File: config.mk
export PLATFORM = asap7
export DESIGN_NAME = access_ctrl
export DESIGN_NICKNAME = d
export VERILOG_FILES = /design/src/rtl/access_ctrl.sv
export SDC_FILE = /design/constraint.sdc
export NUM_CORES = 1
export LEC_CHECK = 0
export CAP_MARGIN = 20
export CORE_UTILIZATION = 57
export CORNER = BC
export CTS_CLUSTER_DIAMETER = 50
export DETAILED_ROUTE_END_ITERATION = 12
export DONT_BUFFER_PORTS = 1
export GPL_ROUTABILITY_DRIVEN = 1
export GPL_TIMING_DRIVEN = 0
export PLACE_DENSITY = 0.76
export SLEW_MARGIN = 5
export SYNTH_ARGS = -nofsm -noshare
export SYNTH_HDL_FRONTEND = slang
export SYNTH_SLANG_ARGS = --single-unit
File: constraint.sdc
# times in ps, capacitances in fF
create_clock -name clk -period 790 [get_ports clk]
set_clock_uncertainty 15 [all_clocks]
set_input_delay 39.5 -clock clk [delete_from_list [all_inputs] [get_ports clk]]
set_output_delay 39.5 -clock clk [all_outputs]
set_load 3 [all_outputs]
File: src/rtl/access_ctrl.sv
// rtl/access_ctrl.sv - per-user resource access control with lockout after repeated denials
module access_ctrl #(
    parameter int UID_W       = 4,
    parameter int RID_W       = 4,
    parameter int NUM_RES     = 10,
    parameter int MULT        = 3,
    parameter int DENY_LIMIT  = 3,
    parameter int LOCK_CYCLES = 16
) (
    input  logic               clk,
    input  logic               rst,
    input  logic               req_valid,
    output logic               req_ready,
    input  logic [UID_W-1:0]   req_uid,
    input  logic               perm_we,
    input  logic [UID_W-1:0]   perm_uid,
    input  logic [NUM_RES-1:0] perm_mask,
    output logic               resp_valid,
    input  logic               resp_ready,
    output logic [RID_W-1:0]   resp_rid,
    output logic               resp_grant,
    output logic               resp_locked,
    output logic [7:0]         deny_total
);
    localparam int NUM_USERS = 1 << UID_W;
    localparam int CNT_W     = $clog2(DENY_LIMIT + 1);
    localparam int LOCK_W    = $clog2(LOCK_CYCLES + 1);

    typedef enum logic [1:0] {IDLE, EVAL, RESP} state_t;

    state_t             state_q, state_d;
    logic [UID_W-1:0]   uid_q, uid_d;
    logic [RID_W-1:0]   rid_q, rid_d;
    logic               grant_q, grant_d;
    logic               locked_q, locked_d;
    logic [7:0]         deny_total_q, deny_total_d;
    logic [NUM_RES-1:0] perm_q [NUM_USERS];
    logic [NUM_RES-1:0] perm_d [NUM_USERS];
    logic [CNT_W-1:0]   cnt_q  [NUM_USERS];
    logic [CNT_W-1:0]   cnt_d  [NUM_USERS];
    logic [LOCK_W-1:0]  lock_q [NUM_USERS];
    logic [LOCK_W-1:0]  lock_d [NUM_USERS];

    // Mapping product kept at 32 bits so uid*MULT never wraps before the modulus.
    logic [31:0]        prod;
    logic [RID_W-1:0]   eval_rid;
    logic               eval_locked;
    logic               eval_grant;

    assign prod        = 32'(uid_q) * 32'(MULT);
    assign eval_rid    = RID_W'(prod % 32'(NUM_RES));
    assign eval_locked = (lock_q[uid_q] != '0);
    assign eval_grant  = !eval_locked && perm_q[uid_q][eval_rid];

    always_comb begin
        state_d      = state_q;
        uid_d        = uid_q;
        rid_d        = rid_q;
        grant_d      = grant_q;
        locked_d     = locked_q;
        deny_total_d = deny_total_q;
        perm_d       = perm_q;
        cnt_d        = cnt_q;
        for (int u = 0; u < NUM_USERS; u++) begin
            lock_d[u] = (lock_q[u] != '0) ? lock_q[u] - LOCK_W'(1) : '0;
        end
        // Table write lands on the clock edge, so EVAL still reads the old row.
        if (perm_we) begin
            perm_d[perm_uid] = perm_mask;
        end

        case (state_q)
            IDLE: begin
                if (req_valid) begin
                    uid_d   = req_uid;
                    state_d = EVAL;
                end
            end
            EVAL: begin
                rid_d    = eval_rid;
                grant_d  = eval_grant;
                locked_d = eval_locked;
                state_d  = RESP;
                if (eval_grant) begin
                    cnt_d[uid_q] = '0;
                end else begin
                    if (deny_total_q != 8'hFF) begin
                        deny_total_d = deny_total_q + 8'd1;
                    end
                    if (!eval_locked) begin
                        if (cnt_q[uid_q] == CNT_W'(DENY_LIMIT - 1)) begin
                            cnt_d[uid_q]  = '0;
                            lock_d[uid_q] = LOCK_W'(LOCK_CYCLES);
                        end else begin
                            cnt_d[uid_q] = cnt_q[uid_q] + CNT_W'(1);
                        end
                    end
                end
            end
            RESP: begin
                if (resp_ready) begin
                    state_d = IDLE;
                end
            end
            default: state_d = IDLE;
        endcase
    end

    always_ff @(posedge clk or posedge rst) begin
        if (rst) begin
            state_q      <= IDLE;
            uid_q        <= '0;
            rid_q        <= '0;
            grant_q      <= 1'b0;
            locked_q     <= 1'b0;
            deny_total_q <= '0;
            for (int u = 0; u < NUM_USERS; u++) begin
                perm_q[u] <= '1;
                cnt_q[u]  <= '0;
                lock_q[u] <= '0;
            end
        end else begin
            state_q      <= state_d;
            uid_q        <= uid_d;
            rid_q        <= rid_d;
            grant_q      <= grant_d;
            locked_q     <= locked_d;
            deny_total_q <= deny_total_d;
            perm_q       <= perm_d;
            cnt_q        <= cnt_d;
            lock_q       <= lock_d;
        end
    end

    assign req_ready   = (state_q == IDLE);
    assign resp_valid  = (state_q == RESP);
    assign resp_rid    = rid_q;
    assign resp_grant  = grant_q;
    assign resp_locked = locked_q;
    assign deny_total  = deny_total_q;
endmodule

==> out/qor.txt, run 1 <==
DETAILED ROUTING
--------------------------------------------------------------------------------------------------
Total wire length                                                                          4.14 mm
Via-per-instance ratio                                                                        7.42
Wire length per cell                                                                       2.37 um
First drt pass iteration count                                                                   4
Detail Route Antenna Nets                                                                        0
Vias after detailed routing                                                                  12900
Drt initial violations                                                                         347
DRC Markers                                                                                      0

GLOBAL ROUTING
--------------------------------------------------------------------------------------------------
Fraction of M3 tracks used by global routing                                                 29.0%
Total GRT Usage                                                                              12.8%
M2 global-route usage                                                                        28.1%
Wire length of the first global-routing pass                                               6.32 mm
Gr ovfl total                                                                                    0
M4 global-route usage                                                                        2.14%
Largest net degree at the start of global routing                                               55
Most Used Layer, Global Route                                                                   M3
Via count of the first global-routing pass                                                   11700

SYNTHESIS
--------------------------------------------------------------------------------------------------
Post-synthesis average cell area                                                        0.147 um^2
Post-synthesis instance total                                                                 1230
Proportion of synthesized flip-flops having asynchronous set or reset                         100%
Post-synth top flop                                                                   DFFASRHQNx1_ASAP7_75t_R
Area of the mapped netlist                                                                180 um^2
Library cells used by synthesis                                                                 44
Share of the yosys chip area belonging to registers                                          49.1%
Register bit count reported by yosys                                                           234
Yosys Warn Count                                                                                 1

PLACEMENT
--------------------------------------------------------------------------------------------------
I/O Buffers                                                                                      0
Detailed placer's ending HPWL                                                              2.87 mm
Final weighted congestion in routability-driven placement                                    0.633

CRITICAL PATH
--------------------------------------------------------------------------------------------------
Kind of end point of the critical path                                                        flop
Worst path required time                                                                    833 ps
Longest individual stage delay on the worst path                                             42 ps
Startpoint type of the worst setup path                                                       flop
Endpoint arrival time on the critical path                                                  398 ps
Slowest cell on crit path                                                             DFFASRHQNx1_ASAP7_75t_R
Buffers plus inverters on the worst setup path                                                   4
Crit. path cell count                                                                           11
CP top delay family                                                                   simple AND/OR/NAND/NOR gates
R2r worst-path depth                                                                            11
Kind of critical path                                                                 flop to flop
CP Max Fanout                                                                                   10
Most frequent CP cell                                                                 BUFx3_ASAP7_75t_R
Chain of cells forming the critical path                                              BUFx6f -> BUFx3 -> NAND2x1 -> NOR2x1 -> AOI22x1 -> AND5x2 -> AND3x1 -> BUFx3 -> AND4x2 -> BUFx4f -> AO21x2

DIE
--------------------------------------------------------------------------------------------------
# rows                                                                                          65
Starting density of the core                                                                 57.9%
Total die area                                                                            392 um^2
Number of primary I/O pins                                                                      39
Die Span Y                                                                                 19.8 um
Floorplan die width                                                                        19.8 um
Core area                                                                                 312 um^2

STA
--------------------------------------------------------------------------------------------------
Minimum period implied by the final worst setup slack                                       355 ps
Max Clock Freq                                                                            2.82 GHz
Final setup violating endpoints                                                                  0
Measured slew at the worst slew-check pin                                                   115 ps
Final TNS setup                                                                               0 ps
Unrepaired setup endpoints after global routing                                              false
Portion of the clock cycle consumed by the worst path in the final layout                    44.9%
Pins Over Slew Limit                                                                             0
Hold Violations, Final                                                                           0
Relative slew margins                                                                        64.2%

CLOCK NETWORK
--------------------------------------------------------------------------------------------------
Skew-Pair Late Insertion Delay                                                               75 ps
Number of levels in the clock H-tree                                                             1
CTS tree                                                                                     built
Clock transition time at the flip-flop clock pins of the worst setup and hold paths          13 ps
# Post-CTS Setup Buffers                                                                         0
Clock Tree Buf Depth                                                                             3
Root Driver                                                                           BUFx4_ASAP7_75t_R
Count of hold-fix buffers inserted at cts                                                       96
Post-cts repair resize count                                                                     0
Number of sinks on the clock net                                                               234
Num CTS Buffers                                                                                 27

FINISH
--------------------------------------------------------------------------------------------------
Register cell area after layout                                                          88.7 um^2
Post-layout util                                                                             67.5%
Share of cells above drive strength 1                                                        35.3%
Number of nets at the end of the flow                                                         1617
Area of combinational cells with multiple inputs                                         79.8 um^2
Most used cells in the layout excluding fill and tap cells                            234 x DFFASRHQNx1_ASAP7_75t_R, 234 x TIEHIx1_ASAP7_75t_R, 161 x BUFx2_ASAP7_75t_R
Layout Area Growth over Synthesis                                                            16.5%
Inserted Diodes                                                                                  0
Fillers                                                                                       1567

POWER
--------------------------------------------------------------------------------------------------
Pwr dens                                                                              10600 nW/um^2
Max IR drop VDD                                                                            2.79 mV
Leakage power                                                                             0.106 uW

JOB
--------------------------------------------------------------------------------------------------
Number of maximum-capacitance constraint violations                                              0

MIN PATH
--------------------------------------------------------------------------------------------------
Worst Hold Class                                                                      primary input to flop
Worst Hold Depth                                                                                 5

STATUS
--------------------------------------------------------------------------------------------------
Status                                                                                complete, no violations

worst paths after layout:
kind | from | end | slack [ps]
min in group asynchronous | rst | perm_q[32] | 5
worst max register to register | uid_q[0] | lock_q[54] | 435
worst max-delay path | uid_q[0] | lock_q[54] | 435
max in group asynchronous | rst | perm_q[83] | 628
worst min-delay path | perm_uid[3] | perm_q[52] | 2
worst min register to register | resp_locked | resp_locked | 27
worst min-delay path, cell delays in order:
cell                 delay [ps]
BUFx2_ASAP7_75t_R            14
AND2x2_ASAP7_75t_R           16
NAND2x1_ASAP7_75t_R          14
NAND2x1_ASAP7_75t_R           8
OA21x2_ASAP7_75t_R           12
power by group:
group / switching (uW) / internal, uW / leakage (uW)
combinational: 608 / 564 / 0.0733
clock: 161 / 223 / 0.00606
sequential: 101 / 570 / 0.0268
total: 871 / 1360 / 0.106
kinds of logic (layout without fill, tap and decap cells):
family          after synthesis  in the layout  share of synthesized area [%]
compound gates              396            396                           22.8
simple gates                383            383                           19.2
flops                       234            234                           49.1
buf+inv                     191            340                           6.60
xor+xnor                     25             25                           2.23
other cells                   1            234                         0.0242
metrics by stage:
step | hold WS [ps] | setup WS (ps) | power [uW] | instances | instance area, um^2
6_report | 2.27 | 435 | 2230 | 1742 | 210
5_1_grt | 0.583 | 427 | 2280 | 1742 | 210
4_1_cts | 0.128 | 442 | 2220 | 1741 | 210
3_5_place_dp | 27.0 | 446 | 1810 | 1598 | 196
3_3_place_gp | 26.1 | -152 | 1800 | 1593 | 194
2_1_floorplan | 23.3 | 14.6 | 1670 | 1463 | 191
sequential cells by signal (all words and copies together) (netlist names):
name         cells
state_q          2
resp_grant       1
cnt_q           32
resp_locked      1
lock_q          80
deny_total       8
uid_q            4
perm_q         102
resp_rid         4
Yosys cell counts (all sizes together), types with 10 or more instances:
master	instances	area share (%)
NOR2	56	2.7
AO21	138	6.9
OA211	39	2.5
AND2	74	3.6
AND4	23	1.3
OAI21	23	1.5
DFFASRHQN	234	49
BUF	81	3.9
XNOR2	20	1.8
OA21	153	8.7
OR3	17	0.82
AND3	40	1.9
NAND2	152	7.4
AOI21	22	1.4
AO221	10	0.81
INV	110	2.7
OR2	10	0.48
layer usage:
layer,wire length (um),up-vias
M2,1290,7216
M6,0,2
M4,474,122
M7,6,-
M5,128,2
M3,2240,982
M1,-,4601
cell type report:
class,count,area share (%)
Sequential cell,234,42.2
Multi-Input combinational cell,804,38.0
Tie cell,234,4.87
Timing Repair Buffer,102,4.12
Buffer,81,3.33
Clock buffer,44,3.29
Inverter,110,2.35
Tap cell,130,1.80
Clock inverter,3,0.111
No activity file was read; power rests on OpenSTA's default activity.
==> inputs of run 2 (changes only) <==
- CORE_UTILIZATION: 57 -> 60
- clock period: 790 -> 357 ps (I/O delays scaled with it)
==> run 2 against run 1 <==
Net effect:
- die area is 4.5% lower
- largest power group unchanged
- worst hold slack worse by 0.28 ps
- critical endpoint unchanged
- sequential power is 120% higher
- design area is 1.7% higher
- sequential share of layout area is 0.71 points lower
- core utilization is 5.3 points higher
- critical path type unchanged
==> out/qor.txt, run 2 (synthesis gave the netlist of run 1 again) <==
DETAILED ROUTING
--------------------------------------------------------------------------------------------------
Wire length per cell                                                                       2.36 um   was 2.37 um
DRT M2 WL                                                                                  1.32 mm   was 1.29 mm
Via-per-instance ratio                                                                        7.49   was 7.42
Vias after detailed routing                                                                  13500   was 12900
Detail Route Antenna Nets                                                                        0   unchanged
DRC Markers                                                                                      0   unchanged
First drt pass iteration count                                                                   4   unchanged
M3 routed WL                                                                               2.28 mm   was 2.24 mm
M4 WL                                                                                       488 um   was 474 um
Total wire length                                                                          4.25 mm   was 4.14 mm
Drt initial violations                                                                         294   was 347

DIE
--------------------------------------------------------------------------------------------------
Floorplan die width                                                                        19.3 um   was 19.8 um
Number of primary I/O pins                                                                      39   unchanged
Starting density of the core                                                                 61.4%   was 57.9%
Core area                                                                                 294 um^2   was 312 um^2
# rows                                                                                          63   was 65
Die Span Y                                                                                 19.3 um   was 19.8 um
Total die area                                                                            374 um^2   was 392 um^2

FINISH
--------------------------------------------------------------------------------------------------
Post-layout util                                                                             72.8%   was 67.5%
Most used cells in the layout excluding fill and tap cells                            234 x DFFASRHQNx1_ASAP7_75t_R, 234 x TIEHIx1_ASAP7_75t_R, 231 x BUFx2_ASAP7_75t_R   was 234 x DFFASRHQNx1_ASAP7_75t_R, 234 x TIEHIx1_ASAP7_75t_R, 161 x BUFx2_ASAP7_75t_R
Biggest register                                                                            perm_q   unchanged
Layout Area Growth over Synthesis                                                            18.5%   was 16.5%
Largest registers                                                                     perm_q: 102 flops, lock_q: 80 flops, cnt_q: 32 flops   unchanged
Inserted Diodes                                                                                  0   unchanged
Flip-flop count of the largest register, all copies and words added                            102   unchanged
Share of cells above drive strength 1                                                        37.8%   was 35.3%
Number of nets at the end of the flow                                                         1680   was 1617
Fillers                                                                                       1497   was 1567

STA
--------------------------------------------------------------------------------------------------
Portion of the clock cycle consumed by the worst path in the final layout                    97.8%   was 44.9%
Final setup violating endpoints                                                                  0   unchanged
Measured slew at the worst slew-check pin                                                   218 ps   was 115 ps
Max Clock Freq                                                                            2.86 GHz   was 2.82 GHz
Relative slew margins                                                                        32.0%   was 64.2%
Minimum period implied by the final worst setup slack                                       349 ps   was 355 ps
Pins Over Slew Limit                                                                             0   unchanged
Final TNS setup                                                                               0 ps   unchanged
Hold Violations, Final                                                                           0   unchanged
Unrepaired setup endpoints after global routing                                              false   unchanged

CRITICAL PATH
--------------------------------------------------------------------------------------------------
Startpoint type of the worst setup path                                                       flop   unchanged
Chain of cells forming the critical path                                              BUFx6f -> BUFx12f -> BUFx3 -> AND3x1 -> AOI22x1 -> AND5x2 -> AND3x1 -> BUFx3 -> AND4x2 -> BUFx4f -> AO21x2   was BUFx6f -> BUFx3 -> NAND2x1 -> NOR2x1 -> AOI22x1 -> AND5x2 -> AND3x1 -> BUFx3 -> AND4x2 -> BUFx4f -> AO21x2
Longest individual stage delay on the worst path                                             43 ps   was 42 ps
Critical path capture point                                                             lock_q[54]   unchanged
Worst path required time                                                                    400 ps   was 833 ps
Critical path origin                                                                      uid_q[1]   was uid_q[0]
Kind of critical path                                                                 flop to flop   unchanged
R2r worst-path depth                                                                            11   unchanged
CP Max Fanout                                                                                   10   unchanged
Slowest cell on crit path                                                             DFFASRHQNx1_ASAP7_75t_R   unchanged
Endpoint arrival time on the critical path                                                  392 ps   was 398 ps
Reg-to-reg setup timing slack                                                                 8 ps   was 435 ps
Launching point of the worst reg2reg path                                                 uid_q[1]   was uid_q[0]
Capturing point of the worst reg2reg path                                               lock_q[54]   unchanged
Kind of end point of the critical path                                                        flop   unchanged

CLOCK NETWORK
--------------------------------------------------------------------------------------------------
# Post-CTS Setup Buffers                                                                         0   unchanged
Number of levels in the clock H-tree                                                             1   unchanged
CTS tree                                                                                     built   unchanged
Number of sinks on the clock net                                                               234   unchanged
Clock Tree Buf Depth                                                                             3   unchanged
Num CTS Buffers                                                                                 28   was 27
Root Driver                                                                           BUFx4_ASAP7_75t_R   unchanged
Skew-Pair Late Insertion Delay                                                               78 ps   was 75 ps
Clock transition time at the flip-flop clock pins of the worst setup and hold paths          12 ps   was 13 ps

POWER
--------------------------------------------------------------------------------------------------
Pwr dens                                                                              23000 nW/um^2   was 10600 nW/um^2
Total power of the final layout                                                            4930 uW   was 2230 uW
Max IR drop VDD                                                                            8.17 mV   was 2.79 mV
Leakage power                                                                             0.108 uW   was 0.106 uW

MIN PATH
--------------------------------------------------------------------------------------------------
Worst Hold Class                                                                      primary input to flop   unchanged

GLOBAL ROUTING
--------------------------------------------------------------------------------------------------
Largest net degree at the start of global routing                                               87   was 55
Gr ovfl total                                                                                    0   unchanged
Wire length of the first global-routing pass                                               6.52 mm   was 6.32 mm
M2 global-route usage                                                                        30.9%   was 28.1%
Fraction of M3 tracks used by global routing                                                 31.4%   was 29.0%
M4 global-route usage                                                                        1.93%   was 2.14%
Total GRT Usage                                                                              13.9%   was 12.8%
Most Used Layer, Global Route                                                                   M3   unchanged
Via count of the first global-routing pass                                                   12100   was 11700

STATUS
--------------------------------------------------------------------------------------------------
Status                                                                                complete, no violations   unchanged

PLACEMENT
--------------------------------------------------------------------------------------------------
Detailed placer's ending HPWL                                                              2.84 mm   was 2.87 mm
I/O Buffers                                                                                      0   unchanged
Final weighted congestion in routability-driven placement                                    0.642   was 0.633

JOB
--------------------------------------------------------------------------------------------------
Number of maximum-capacitance constraint violations                                              0   unchanged

[run 2: cell count changes in the layout (fill, tap and decap cells not counted), moves of 2 or more]
cell / change
INVx3_ASAP7_75t_R: -3
BUFx2_ASAP7_75t_R: +70
BUFx8_ASAP7_75t_R: -3
BUFx16f_ASAP7_75t_R: -2
[run 2: worst min path at each step]
stage                              to  cells past startpoint  slack (ps)         start
after floorplan            perm_q[32]                      2           4  perm_mask[2]
after global placement     perm_q[32]                      2           5  perm_mask[2]
after detailed placement  perm_q[156]                      1          -6           rst
after CTS                 perm_q[143]                      7        0.04  perm_mask[3]
after global routing         uid_q[0]                      7         0.2    req_uid[0]
final                        uid_q[0]                      7           2    req_uid[0]
[run 2: layer usage]
metal	part of all wire, %	vias to the layer above
M1	-	4727
M2	31	7436
M3	54	1178
M4	11	142
M5	3.8	2
M6	0	0
M7	0	-
[run 2: worst max-delay path: cells and delay by family (launching register included)]
kind | cells | cell delay (ps)
compound gates | 2 | 37
buf+inv | 5 | 99
flops | 1 | 43
simple gates | 4 | 124
[run 2: where the power goes]
part / leakage [uW] / internal, uW / switching (uW)
Clock: 0.00555 / 457 / 351
Sequential: 0.0268 / 1260 / 228
Combinational: 0.0761 / 1270 / 1350
Total: 0.108 / 2990 / 1930
[run 2: repair_timing]
item,in CTS,in global routing
hold buffers,161,0
setup endpoints to repair,0,10
resized for setup,0,2
hold endpoints to repair,342,0
[run 2: area by class of cell]
| cell class | instances | area (um^2) | area share, % |
|---|---|---|---|
| Sequential cell | 234 | 88.7 | 41.5 |
| Inverter | 110 | 4.99 | 2.33 |
| Tap cell | 126 | 3.67 | 1.72 |
| Buffer | 81 | 7.00 | 3.27 |
| Tie cell | 234 | 10.2 | 4.78 |
| Multi-Input combinational cell | 804 | 79.9 | 37.4 |
| Timing Repair Buffer | 164 | 12.7 | 5.94 |
| Clock inverter | 1 | 0.102 | 0.0477 |
| Clock buffer | 46 | 6.60 | 3.09 |
[run 2: stage by stage]
stage / setup slack (ps) / area [um^2] / cells / hold WS (ps)
after floorplan: 54.8 / 191 / 1463 / 4.34
after global placement: 12.7 / 194 / 1589 / 5.14
after detailed placement: 10.9 / 195 / 1592 / -6.35
after CTS: 5.97 / 214 / 1800 / 0.0436
after global routing: 0.721 / 214 / 1800 / 0.169
final: 7.75 / 214 / 1800 / 1.99
==> inputs of run 3 (changes only) <==
- CELL_PAD_IN_SITES_DETAIL_PLACEMENT: default -> 1
- CELL_PAD_IN_SITES_GLOBAL_PLACEMENT: default -> 1
- CORE_MARGIN: default -> 2
- CORE_UTILIZATION: 60 -> 52
- PLACE_DENSITY: 0.76 -> 0.79
==> run 3 against run 2 <==
Net effect:
- register-to-register slack is essentially flat
- critical path type unchanged
- combinational power grew 2%
- critical path depth is the same
- worst hold slack gained 3.1 ps
- clock power grew 11%
- largest power group unchanged
- non-clock buffer count shrank 4
- sequential share of layout area shrank 0.21 points
==> out/qor.txt, run 3 (synthesis gave the netlist of run 1 again) <==
STATUS
--------------------------------------------------------------------------------------------------
Status                                                                                complete, no violations   unchanged

DETAILED ROUTING
--------------------------------------------------------------------------------------------------
M3 routed WL                                                                               2.68 mm   was 2.28 mm
Via-per-instance ratio                                                                        7.53   was 7.49
DRT M2 WL                                                                                  1.59 mm   was 1.32 mm
First drt pass iteration count                                                                   4   unchanged
Wire length per cell                                                                       2.70 um   was 2.36 um
Vias after detailed routing                                                                  13600   was 13500
Drt initial violations                                                                         274   was 294
Detail Route Antenna Nets                                                                        0   unchanged
M4 WL                                                                                       473 um   was 488 um
Total wire length                                                                          4.87 mm   was 4.25 mm
DRC Markers                                                                                      0   unchanged

STA
--------------------------------------------------------------------------------------------------
Pins Over Slew Limit                                                                             0   unchanged
Hold Violations, Final                                                                           0   unchanged
Worst hold margin                                                                          5.05 ps   was 1.99 ps
Portion of the clock cycle consumed by the worst path in the final layout                    98.0%   was 97.8%
Final setup violating endpoints                                                                  0   unchanged
Measured slew at the worst slew-check pin                                                   185 ps   was 218 ps
Minimum period implied by the final worst setup slack                                       350 ps   was 349 ps
Unrepaired setup endpoints after global routing                                               true   was false
Max Clock Freq                                                                            2.86 GHz   about the same
Relative slew margins                                                                        42.2%   was 32.0%

CRITICAL PATH
--------------------------------------------------------------------------------------------------
Startpoint type of the worst setup path                                                       flop   unchanged
Launching point of the worst reg2reg path                                                 uid_q[1]   unchanged
Longest individual stage delay on the worst path                                             44 ps   was 43 ps
CP top delay family                                                                   simple AND/OR/NAND/NOR gates   unchanged
Capturing point of the worst reg2reg path                                               lock_q[74]   was lock_q[54]
Worst path required time                                                                    399 ps   was 400 ps
Slowest cell on crit path                                                             DFFASRHQNx1_ASAP7_75t_R   unchanged
Buffers plus inverters on the worst setup path                                                   5   unchanged
Kind of end point of the critical path                                                        flop   unchanged
R2r worst-path depth                                                                            11   unchanged
Endpoint arrival time on the critical path                                                  392 ps   about the same
Chain of cells forming the critical path                                              BUFx6f -> BUFx12f -> BUFx3 -> AND3x1 -> AOI22x1 -> AND5x2 -> AND3x1 -> BUFx3 -> AND4x2 -> BUFx4f -> AO21x2   unchanged
Reg-to-reg setup timing slack                                                                 7 ps   was 8 ps
CP Max Fanout                                                                                   10   unchanged
Kind of critical path                                                                 flop to flop   unchanged

FINISH
--------------------------------------------------------------------------------------------------
Final non-filler cell total                                                                   1806   was 1800
Fillers                                                                                       2479   was 1497
Largest registers                                                                     perm_q: 102 flops, lock_q: 80 flops, cnt_q: 32 flops   unchanged
Number of nets at the end of the flow                                                         1677   was 1680
Biggest register                                                                            perm_q   unchanged
Layout Area Growth over Synthesis                                                            19.1%   was 18.5%
Most used cells in the layout excluding fill and tap cells                            234 x DFFASRHQNx1_ASAP7_75t_R, 234 x TIEHIx1_ASAP7_75t_R, 220 x BUFx2_ASAP7_75t_R   was 234 x DFFASRHQNx1_ASAP7_75t_R, 234 x TIEHIx1_ASAP7_75t_R, 231 x BUFx2_ASAP7_75t_R
Post-layout util                                                                             63.0%   was 72.8%
Flip-flop count of the largest register, all copies and words added                            102   unchanged
Inserted Diodes                                                                                  0   unchanged
Register cell area after layout                                                          88.7 um^2   unchanged
Share of cells above drive strength 1                                                        37.7%   was 37.8%
Area of combinational cells with multiple inputs                                         80.0 um^2   was 79.9 um^2

PLACEMENT
--------------------------------------------------------------------------------------------------
Detailed placer's ending HPWL                                                              3.20 mm   was 2.84 mm
Number of placed instances, taps included                                                     1602   was 1592
Final weighted congestion in routability-driven placement                                    0.608   was 0.642
I/O Buffers                                                                                      0   unchanged

CLOCK NETWORK
--------------------------------------------------------------------------------------------------
Num CTS Buffers                                                                                 29   was 28
Clock Tree Buf Depth                                                                             3   unchanged
Number of levels in the clock H-tree                                                             1   unchanged
CTS tree                                                                                     built   unchanged
Root Driver                                                                           BUFx4_ASAP7_75t_R   unchanged
Clock transition time at the flip-flop clock pins of the worst setup and hold paths          13 ps   was 12 ps
Number of sinks on the clock net                                                               234   unchanged
Skew-Pair Late Insertion Delay                                                               75 ps   was 78 ps

JOB
--------------------------------------------------------------------------------------------------
Number of maximum-capacitance constraint violations                                              0   unchanged

GLOBAL ROUTING
--------------------------------------------------------------------------------------------------
Via count of the first global-routing pass                                                   12500   was 12100
Wire length of the first global-routing pass                                               7.32 mm   was 6.52 mm
Total GRT Usage                                                                              11.3%   was 13.9%
Largest net degree at the start of global routing                                               92   was 87
Gr ovfl total                                                                                    0   unchanged

DIE
--------------------------------------------------------------------------------------------------
Starting density of the core                                                                 52.9%   was 61.4%
# rows                                                                                          68   was 63
Floorplan die width                                                                        22.6 um   was 19.3 um
Total die area                                                                            512 um^2   was 374 um^2
Die Span Y                                                                                 22.6 um   was 19.3 um
Core area                                                                                 341 um^2   was 294 um^2
Number of primary I/O pins                                                                      39   unchanged

POWER
--------------------------------------------------------------------------------------------------
Max IR drop VDD                                                                            7.66 mV   was 8.17 mV
Leakage power                                                                             0.109 uW   was 0.108 uW
Pwr dens                                                                              23500 nW/um^2   was 23000 nW/um^2

MIN PATH
--------------------------------------------------------------------------------------------------
Worst Hold Class                                                                      primary input to flop   unchanged
Hold path endpoint                                                                     perm_q[143]   was uid_q[0]
Startpoint of the worst hold path                                                     perm_mask[3]   was req_uid[0]
Worst Hold Depth                                                                                 7   unchanged

==> run 3: final cells by class <==
cell class	instances	share of cell area, %
Buffer	80	3.21
Clock buffer	46	3.46
Tap cell	136	1.84
Clock inverter	1	0.149
Tie cell	234	4.76
Timing Repair Buffer	161	5.81
Inverter	110	2.32
Sequential cell	234	41.3
Multi-Input combinational cell	804	37.2
==> run 3: through the flow <==
step	TNS [ps]	worst slack [ps]	total power, uW	instance area [um^2]
floorplan	0	54.8	3670	191
global placement	0	5.79	4000	195
detailed placement	0	6.48	4020	196
CTS	0	2.66	5000	215
global route	-0.190	-0.190	5180	215
finish	0	7.11	5050	215
==> run 3: layer usage <==
layer | global-route usage [%] | vias up | share of wire, %
M2 | 23.6 | 7838 | 33
M7 | 0 | - | 0
M4 | 2.09 | 120 | 9.7
M1 | - | 4720 | -
M5 | 2.12 | 0 | 2.8
M6 | 0 | 0 | 0
M3 | 26.4 | 929 | 55
==> run 3: where the power goes <==
part,total (uW),internal [uW],switching (uW)
clock,893,532,361
combinational,2670,1280,1390
sequential,1490,1260,231
==> run 3: worst reg2reg max path, stage by stage, from the launching register on <==
cell	delay, ps
DFFASRHQNx1_ASAP7_75t_R	44
BUFx6f_ASAP7_75t_R	21
BUFx12f_ASAP7_75t_R	19
BUFx3_ASAP7_75t_R	23
AND3x1_ASAP7_75t_R	30
AOI22x1_ASAP7_75t_R	19
AND5x2_ASAP7_75t_R	36
AND3x1_ASAP7_75t_R	21
BUFx3_ASAP7_75t_R	19
AND4x2_ASAP7_75t_R	41
BUFx4f_ASAP7_75t_R	26
AO21x2_ASAP7_75t_R	19
==> run 3: worst max path at each step <==
| stage | cells after the start | startpoint | end |
|---|---|---|---|
| floorplan | 11 | uid_q[1] | deny_total[3] |
| finish | 11 | uid_q[1] | lock_q[74] |
| global route | 11 | uid_q[1] | lock_q[74] |
| detailed placement | 11 | uid_q[0] | lock_q[44] |
| global placement | 1 | rst | perm_q[63] |
| CTS | 11 | uid_q[0] | lock_q[39] |
==> run 3: repair_timing <==
action                                 CTS  global route
setup endpoints to repair                0            23
gates resized for setup                  0             3
endpoints found under the hold margin  342             1
setup buffers                            0             1
hold buffers                           156             1
